$ cat src/rtl/mic_tone_qualifier.sv
// Per-microphone front end: synchronizes and deglitches the comparator output,
// measures the rising-edge period and qualifies a steady in-window tone.
module mic_tone_qualifier #(
  parameter int SYNC_STAGES   = 2,
  parameter int GLITCH_CYCLES = 16,
  parameter int CNT_WIDTH     = 17,
  parameter int MIN_PERIOD    = 60000,
  parameter int MAX_PERIOD    = 73333,
  parameter int LOCK_COUNT    = 4
) (
  input  logic                 clk,
  input  logic                 rst_n,
  input  logic                 enable,
  input  logic                 mic_raw,
  output logic                 mic_clean,
  output logic                 rise_pulse,
  output logic [CNT_WIDTH-1:0] period,
  output logic                 period_valid,
  output logic                 tone_locked
);

  localparam int GW = (GLITCH_CYCLES > 1) ? $clog2(GLITCH_CYCLES) : 1;
  localparam int LW = $clog2(LOCK_COUNT + 1);
  localparam logic [CNT_WIDTH-1:0] SAT_P  = CNT_WIDTH'(MAX_PERIOD + 1);
  localparam logic [CNT_WIDTH-1:0] MIN_P  = CNT_WIDTH'(MIN_PERIOD);
  localparam logic [CNT_WIDTH-1:0] MAX_P  = CNT_WIDTH'(MAX_PERIOD);
  localparam logic [GW-1:0]        G_LAST = GW'(GLITCH_CYCLES - 1);
  localparam logic [LW-1:0]        L_LAST = LW'(LOCK_COUNT - 1);

  typedef enum logic [1:0] {IDLE, ACQUIRE, LOCKED} state_t;

  logic [SYNC_STAGES-1:0] sync_chain_q, sync_chain_d;
  logic                   sync_q;
  logic [GW-1:0]          glitch_cnt_q, glitch_cnt_d;
  logic                   mic_clean_q, mic_clean_d;
  logic                   rise_pulse_q, rise_pulse_d;
  logic [CNT_WIDTH-1:0]   per_cnt_q, per_cnt_d;
  logic [CNT_WIDTH-1:0]   period_q, period_d;
  logic                   period_valid_q, period_valid_d;
  logic                   first_seen_q, first_seen_d;
  logic [LW-1:0]          good_cnt_q, good_cnt_d;
  state_t                 state_q, state_d;
  logic                   tone_locked_q, tone_locked_d;
  logic                   in_win;
  logic                   timeout;

  assign sync_chain_d = {sync_chain_q[SYNC_STAGES-2:0], mic_raw};
  assign sync_q       = sync_chain_q[SYNC_STAGES-1];

  // A new level must survive GLITCH_CYCLES consecutive samples before it is accepted.
  always_comb begin
    glitch_cnt_d = '0;
    mic_clean_d  = mic_clean_q;
    if (sync_q != mic_clean_q) begin
      if (glitch_cnt_q == G_LAST) begin
        mic_clean_d = sync_q;
      end else begin
        glitch_cnt_d = glitch_cnt_q + 1'b1;
      end
    end
  end

  assign rise_pulse_d = enable & mic_clean_d & ~mic_clean_q;

  always_comb begin
    state_d        = state_q;
    good_cnt_d     = good_cnt_q;
    first_seen_d   = first_seen_q;
    per_cnt_d      = per_cnt_q;
    period_d       = period_q;
    period_valid_d = 1'b0;
    in_win         = (period_q >= MIN_P) && (period_q <= MAX_P);
    timeout        = (state_q != IDLE) && !rise_pulse_q && (per_cnt_q == SAT_P);

    if (rise_pulse_q) begin
      per_cnt_d    = CNT_WIDTH'(1);
      first_seen_d = 1'b1;
    end else if (per_cnt_q < SAT_P) begin
      per_cnt_d = per_cnt_q + 1'b1;
    end

    // The first edge after arming only starts the measurement.
    if (rise_pulse_q && first_seen_q) begin
      period_d       = per_cnt_q;
      period_valid_d = 1'b1;
    end

    case (state_q)
      IDLE: begin
        if (rise_pulse_q) begin
          state_d    = ACQUIRE;
          good_cnt_d = '0;
        end
      end
      ACQUIRE: begin
        if (period_valid_q) begin
          if (in_win) begin
            good_cnt_d = good_cnt_q + 1'b1;
            if (good_cnt_q == L_LAST) state_d = LOCKED;
          end else begin
            good_cnt_d = '0;
          end
        end
      end
      LOCKED: begin
        if (period_valid_q && !in_win) begin
          state_d    = ACQUIRE;
          good_cnt_d = '0;
        end
      end
      default: state_d = IDLE;
    endcase

    if (timeout) begin
      state_d      = IDLE;
      first_seen_d = 1'b0;
      good_cnt_d   = '0;
    end

    // Disable overrides everything except the deglitched level and the held period.
    if (!enable) begin
      state_d        = IDLE;
      first_seen_d   = 1'b0;
      good_cnt_d     = '0;
      per_cnt_d      = '0;
      period_d       = period_q;
      period_valid_d = 1'b0;
    end
  end

  assign tone_locked_d = (state_d == LOCKED);

  always_ff @(posedge clk or negedge rst_n) begin
    if (!rst_n) begin
      sync_chain_q   <= '0;
      glitch_cnt_q   <= '0;
      mic_clean_q    <= 1'b0;
      rise_pulse_q   <= 1'b0;
      per_cnt_q      <= '0;
      period_q       <= '0;
      period_valid_q <= 1'b0;
      first_seen_q   <= 1'b0;
      good_cnt_q     <= '0;
      state_q        <= IDLE;
      tone_locked_q  <= 1'b0;
    end else begin
      sync_chain_q   <= sync_chain_d;
      glitch_cnt_q   <= glitch_cnt_d;
      mic_clean_q    <= mic_clean_d;
      rise_pulse_q   <= rise_pulse_d;
      per_cnt_q      <= per_cnt_d;
      period_q       <= period_d;
      period_valid_q <= period_valid_d;
      first_seen_q   <= first_seen_d;
      good_cnt_q     <= good_cnt_d;
      state_q        <= state_d;
      tone_locked_q  <= tone_locked_d;
    end
  end

  assign mic_clean    = mic_clean_q;
  assign rise_pulse   = rise_pulse_q;
  assign period       = period_q;
  assign period_valid = period_valid_q;
  assign tone_locked  = tone_locked_q;

endmodule

$ cat config.mk
export PLATFORM = ihp-sg13g2
export DESIGN_NAME = mic_tone_qualifier
export DESIGN_NICKNAME = d
export VERILOG_FILES = /design/src/rtl/mic_tone_qualifier.sv
export SDC_FILE = /design/constraint.sdc
export NUM_CORES = 1
export LEC_CHECK = 0
export ABC_AREA = 1
export BUFFER_PORTS_ARGS = -buffer_cell sg13g2_buf_2
export CORE_UTILIZATION = 58
export CTS_BUF_LIST = sg13g2_buf_4 sg13g2_buf_8 sg13g2_buf_16
export DETAILED_ROUTE_END_ITERATION = 16
export PLACE_DENSITY = 0.91
export SKIP_LAST_GASP = 1
export SLEW_MARGIN = 20
export SYNTH_ARGS = -nofsm -noshare
export SYNTH_HDL_FRONTEND = slang
export SYNTH_SLANG_ARGS = --single-unit
$ cat constraint.sdc
create_clock -name clk -period 1.3 [get_ports clk]
set_input_delay 0.26 -clock clk [delete_from_list [all_inputs] [get_ports clk]]
set_output_delay 0.26 -clock clk [all_outputs]
set_load 0.02 [all_outputs]
==> run_results.csv, run 1 <==
group,metric,value,unit
status,status,"complete, no violations",
logic_synthesis,synth_nets,298,
die,die_w,122,um
pwr,p_leak,167,nW
logic_synthesis,synthTopCellsByArea,"dfrbpq_1 55%, nand2_1 8.4%, nor2_1 7.6%",
sta,finalMaxSlewViolations,0,
critical_path,critPathLaunchType,"flip-flop",
die,initial_core_util,61.0,%
routing,via_count,2100,
critical_path,crit_required,1.40,ns
layout,final_common_cell,"nand2_1",
logic_synthesis,synth_area,4380,um2
clock_tree,clkLatencyLatePin,0.23,ns
routing,route.metal3.wl,3020,um
clock_tree,root_buffer,"buf_4",
logic_synthesis,yosysWarnings,1,
global_route,grt_usage,7.32,%
global_route,antenna_found_initial,0,
critical_path,crit_family,"simple AND/OR/NAND/NOR gates",
pwr,vdd_drop_max,3170,uV
place,portBuffers,24,
sta,setup_viol,0,
routing,drc,0,
clock_tree,cts_tree,"built",
layout,final_area,4940,um2
logic_synthesis,ys_seq_area_share,54.8,%
die,coreArea,7190,um2
clock_tree,clk_pin_slew_worst_paths,0.05,ns
logic_synthesis,avgSynthCellArea,14.9,um2
layout,layout_common_cells,"49 x nand2_1, 46 x nor2_1, 46 x dfrbpq_1",
run,max_cap_violations,0,
logic_synthesis,synth_cells,294,
clock_tree,cts-hold-fix-buffers,0,
place,gp_congestion,0.447,
logic_synthesis,synth_cell_types,24,
sta,timing.final.crit_share,92.7,%
sta,tightest_slew,0.226,ns
layout,fin_util,68.7,%
logic_synthesis,netlist.area_leader.share,54.8,%
routing,drt_pass1_iterations,4,
sta,setup_tns,0,ns
logic_synthesis,yosysTopAreaCell,"dfrbpq_1",
global_route,grt_pass1_vias,2080,
critical_path,cp_cell_sequence,"inv_2 -> nor2_2 -> inv_2 -> nor2_2 -> nand2_2 -> inv_4 -> nand3_1 -> nand2b_1 -> nand2b_1 -> a21oi_2",
sta,fanout_violations,0,
global_route,grt_pass1_wl,12100,um
clock_tree,h-tree-depth,3,
critical_path,cp-end-kind,"flip-flop",
layout,antenna_cells,0,
hold_path,hold_path.class,"input pin to flip-flop",
routing,vias_per_cell,5.95,
clock_tree,cts.path.max_buffers,2,
clock_tree,cts_made_buffers,9,
die,placementRows,22,
place,place_area,4720,um2
routing,wl_per_cell,21.4,um
die,nWellTaps,0,
critical_path,crit_type,"flip-flop to flip-flop",
logic_synthesis,synth.ff_latch_count,49,
die,dieArea,14900,um2
routing,wl_metal2,4070,um
layout,final_nets,352,
sta,relSlewSlack,91.0,%
critical_path,cp_num_buf_inv,3,
global_route,grt_max_degree,9,
pwr,powerDensity,578,nW/um2
routing,drt_iter0_markers,189,
sta,period_needed,1.21,ns
clock_tree,clock_sinks,49,
critical_path,crit_path_max_fanout,5,
critical_path,cpPeakStageDelay,0.23,ns
sta,finalHoldViolations,0,
global_route,grt_overflow_total,0,
critical_path,worstPathArrival,1.31,ns
routing,routed_wl,7550,um
routing,ant_nets,0,
place,dp_hpwl,5880,um
critical_path,crit_slowest_cell,"dfrbpq_1",
sta,fmax,829,MHz
die,ios,25,
sta,skew,0.00527,ns
routing,wl_metal4,467,um
sta,timing.hold.ws,0.119,ns
layout,syn2layout_area_growth,12.6,%
die,die_h,122,um
layout,layout-drive-gt1-share,15.9,%
==> final timing paths <==
check | startpoint | slack [ns] | cells after the start | to
setup / recovery | per_cnt_q[0]$_DFFE_PN0P_ | 0.09 | 10 | per_cnt_q[16]$_DFFE_PN0P_
hold / removal | mic_raw | 0.12 | 1 | sync_chain_q[0]$_DFF_PN0_
setup reg to reg | per_cnt_q[0]$_DFFE_PN0P_ | 0.09 | 10 | per_cnt_q[16]$_DFFE_PN0P_
hold reg to reg | sync_chain_q[0]$_DFF_PN0_ | 0.20 | 0 | sync_chain_q[1]$_DFF_PN0_
max in group asynchronous | rst_n | 0.65 | 3 | period[7]$_DFFE_PN0P_
min in group asynchronous | rst_n | 0.28 | 1 | per_cnt_q[11]$_DFFE_PN0P_
==> final cells by class <==
cell class | instances | area, um2
sequential | 49 | 2410
timing repair buffer | 49 | 419
fill | 332 | 2250
clock inverter | 7 | 38.1
clock buffer | 9 | 131
multi-input combinational | 201 | 1720
inverter | 38 | 220
==> metal layers <==
metal,global-route usage (%),part of all wire [%],up-vias
Metal5,0,0,-
Metal1,-,-,1100
Metal3,10.4,40,83
Metal4,0.257,6.2,0
Metal2,19.8,54,917
==> cell families after synthesis <==
logic type	after synthesis	synth area share, %
compound gates	51	10.7
xor+xnor	4	1.33
buf+inv	44	6.21
flops	49	54.8
simple gates	146	27.0
==> power by group <==
group	switching [mW]	internal (mW)
Combinational	0.0980	0.0564
Clock	0.327	0.271
Sequential	0.0277	2.07
Total	0.453	2.40
==> Yosys cell counts <==
master	count
inv_4	1
xnor2_1	3
nor3_1	13
nand4_1	2
dfrbpq_1	49
buf_1	4
nor2_1	46
buf_2	1
nor2_2	3
inv_1	33
inv_2	4
a21oi_2	1
o21ai_1	18
nand2_1	51
xor2_1	1
nand2_2	3
nor2b_1	3
a21oi_1	32
nand3b_1	1
buf_4	1
nor4_1	1
nand3_1	17
nand2b_1	4
nor3_2	2
==> state kept, by name, indices dropped and copies added (netlist names) <==
| name | count |
|---|---|
| per_cnt_q | 17 |
| period | 17 |
| mic_clean | 1 |
| sync_chain_q | 2 |
| state_q | 2 |
| first_seen_q | 1 |
| good_cnt_q | 3 |
| glitch_cnt_q | 4 |
| period_valid | 1 |
| rise_pulse | 1 |
==> metrics by stage <==
stage	instances	setup WS, ns	total power [mW]
floorplan	294	0.228	2.20
global placement	333	0.123	2.27
detailed placement	333	0.0845	2.28
CTS	349	0.0607	2.87
global route	353	-0.0379	2.94
finish	353	0.0943	2.85
==> repair_timing <==
item	4_1_cts	5_1_grt
endpoints found under the setup margin	0	13
resized for setup	0	7
setup buffers	0	4
(Power assumes the default switching activity.)
==> run 2: changes to the inputs <==
--- a/config.mk
+++ b/config.mk
@@ -11,6 +11,7 @@
 export CTS_BUF_LIST = sg13g2_buf_4 sg13g2_buf_8 sg13g2_buf_16
 export DETAILED_ROUTE_END_ITERATION = 16
 export PLACE_DENSITY = 0.91
+export REMOVE_ABC_BUFFERS = 1
 export SKIP_LAST_GASP = 1
 export SLEW_MARGIN = 20
 export SYNTH_ARGS = -nofsm -noshare
==> run_results.csv, run 2 (same netlist as run 1, synthesis figures left out) <==
group,metric,value,unit
pwr,internal_power,2.40,mW
sta,fanout_violations,0,
critical_path,critPathLaunchType,"flip-flop",
die,placementRows,22,
clock_tree,clk_pin_slew_worst_paths,0.05,ns
layout,final_nets,359,
clock_tree,root_buffer,"buf_4",
global_route,grt_max_degree,9,
pwr,p_switching,446,uW
place,dp_hpwl,5650,um
pwr,pwr-share-seq,73.8,%
routing,drt_pass1_iterations,4,
critical_path,crit_path_max_fanout,5,
clock_tree,clock_sinks,49,
clock_tree,cts.path.max_buffers,2,
critical_path,crit_family,"simple AND/OR/NAND/NOR gates",
critical_path,cpPeakStageDelay,0.21,ns
die,nWellTaps,0,
critical_path,cp_num_buf_inv,3,
run,max_cap_violations,0,
sta,relSlewSlack,90.4,%
sta,setup_viol,0,
routing,ant_nets,0,
clock_tree,clkLatencyLatePin,0.23,ns
status,status,"complete, no violations",
pwr,p_leak,165,nW
global_route,antenna_found_initial,0,
sta,setup_tns,0,ns
layout,layout_common_cells,"51 x nand2_1, 46 x nor2_1, 46 x dfrbpq_1",
place,portBuffers,24,
layout,syn2layout_area_growth,13.4,%
layout,final_common_cell,"nand2_1",
global_route,grt_usage,7.01,%
critical_path,cp_cell_sequence,"nand3_1 -> buf_1 -> nor3_2 -> nand2_2 -> inv_4 -> nand3_1 -> buf_1 -> a21oi_1 -> nand3_1 -> o21ai_1",
clock_tree,cts-hold-fix-buffers,0,
clock_tree,h-tree-depth,3,
routing,drt_iter0_markers,153,
critical_path,critical_path.most_common_cell,"nand3_1",
critical_path,worstPathArrival,1.37,ns
die,coreArea,7190,um2
routing,routed_wl,7410,um
global_route,grt_pass1_vias,2038,
global_route,grt_pass1_wl,11700,um
sta,tightest_slew,0.240,ns
routing,drc,0,
sta,finalMaxSlewViolations,0,
sta,fmax,785,MHz
pwr,comb_power_share,5.3,%
routing,vias_per_cell,5.82,
sta,finalHoldViolations,0,
hold_path,hold_path.class,"input pin to flip-flop",
sta,timing.final.crit_share,98.0,%
pwr,p_clk_share,20.9,%
pwr,power_switching_share,15.7,%
routing,wl_per_cell,20.6,um
clock_tree,cts_tree,"built",
layout,antenna_cells,0,
die,ios,25,
critical_path,crit_required,1.40,ns
global_route,grt_overflow_total,0,
pwr,finalPower,2.85,mW
die,initial_core_util,61.0,%
sta,period_needed,1.27,ns
die,die_h,122,um
place,gp_congestion,0.448,
routing,via_count,2095,
critical_path,cp-end-kind,"flip-flop",
critical_path,crit_type,"flip-flop to flip-flop",
layout,layout-drive-gt1-share,15.3,%
pwr,vdd_drop_max,2830,uV
die,die_w,122,um
sta,skew,0.00849,ns
pwr,powerDensity,573,nW/um2
die,dieArea,14900,um2
clock_tree,cts_made_buffers,9,
critical_path,crit_slowest_cell,"dfrbpq_1",
## run 2: cell types whose count changed in the layout (fill, tap and decap cells not counted)
cell / change
buf_2: +1
nand2_2: -2
buf_8: -1
nand2b_1: -1
nand2_1: +2
nand2b_2: +1
buf_1: +7
## run 2: layout make-up
cell class	instances	area [um2]
Clock buffer	9	131
Clock inverter	7	38.1
Fill cell	337	2220
Inverter	38	220
Multi-Input combinational cell	201	1720
Sequential cell	49	2410
Timing Repair Buffer	56	455
## run 2: through the flow
step                      hold slack [ns]  worst slack, ns  cells  cell area [um2]  utilization, %
after detailed placement            0.186           0.0760    336             4720            65.8
after floorplan                     0.184           -0.260    288             4330               -
final                               0.118           0.0262    360             4970            69.2
after global placement              0.184           0.0993    336             4720            65.8
after CTS                           0.110           0.0396    352             4890            68.1
after global routing               0.0926          -0.0535    360             4970            69.2
## run 2: worst paths after layout
| check | cells past startpoint | slack, ns | start | end |
|---|---|---|---|---|
| max reg2reg | 10 | 0.03 | per_cnt_q[6]$_DFFE_PN0P_ | per_cnt_q[14]$_DFFE_PN0P_ |
| max | 10 | 0.03 | per_cnt_q[6]$_DFFE_PN0P_ | per_cnt_q[14]$_DFFE_PN0P_ |
| min in group asynchronous | 1 | 0.27 | rst_n | period[3]$_DFFE_PN0P_ |
| min reg2reg | 0 | 0.20 | sync_chain_q[0]$_DFF_PN0_ | sync_chain_q[1]$_DFF_PN0_ |
| max in group asynchronous | 3 | 0.69 | rst_n | rise_pulse$_DFF_PN0_ |
| min | 1 | 0.12 | mic_raw | sync_chain_q[0]$_DFF_PN0_ |
## run 2: power by group through the flow
stage,Sequential (mW),Combinational (mW),Clock (mW)
detailed placement,2.12,0.151,0
finish,2.10,0.150,0.595
global placement,2.12,0.148,0
floorplan,2.14,0.0540,0
global route,2.10,0.167,0.663
CTS,2.10,0.152,0.610
## run 2: per-layer routing
| layer | GRT usage, % | up-vias | routed length (um) |
|---|---|---|---|
| Metal1 | - | 1116 | - |
| Metal2 | 18.3 | 907 | 4020 |
| Metal3 | 10.6 | 72 | 3050 |
| Metal4 | 0.0643 | 0 | 339 |
| Metal5 | 0 | - | 0 |
## run 2: what timing repair did
item | 4_1_cts | 5_1_grt
setup buffers | 0 | 8
gates resized for setup | 0 | 6
setup endpoints to repair | 0 | 12
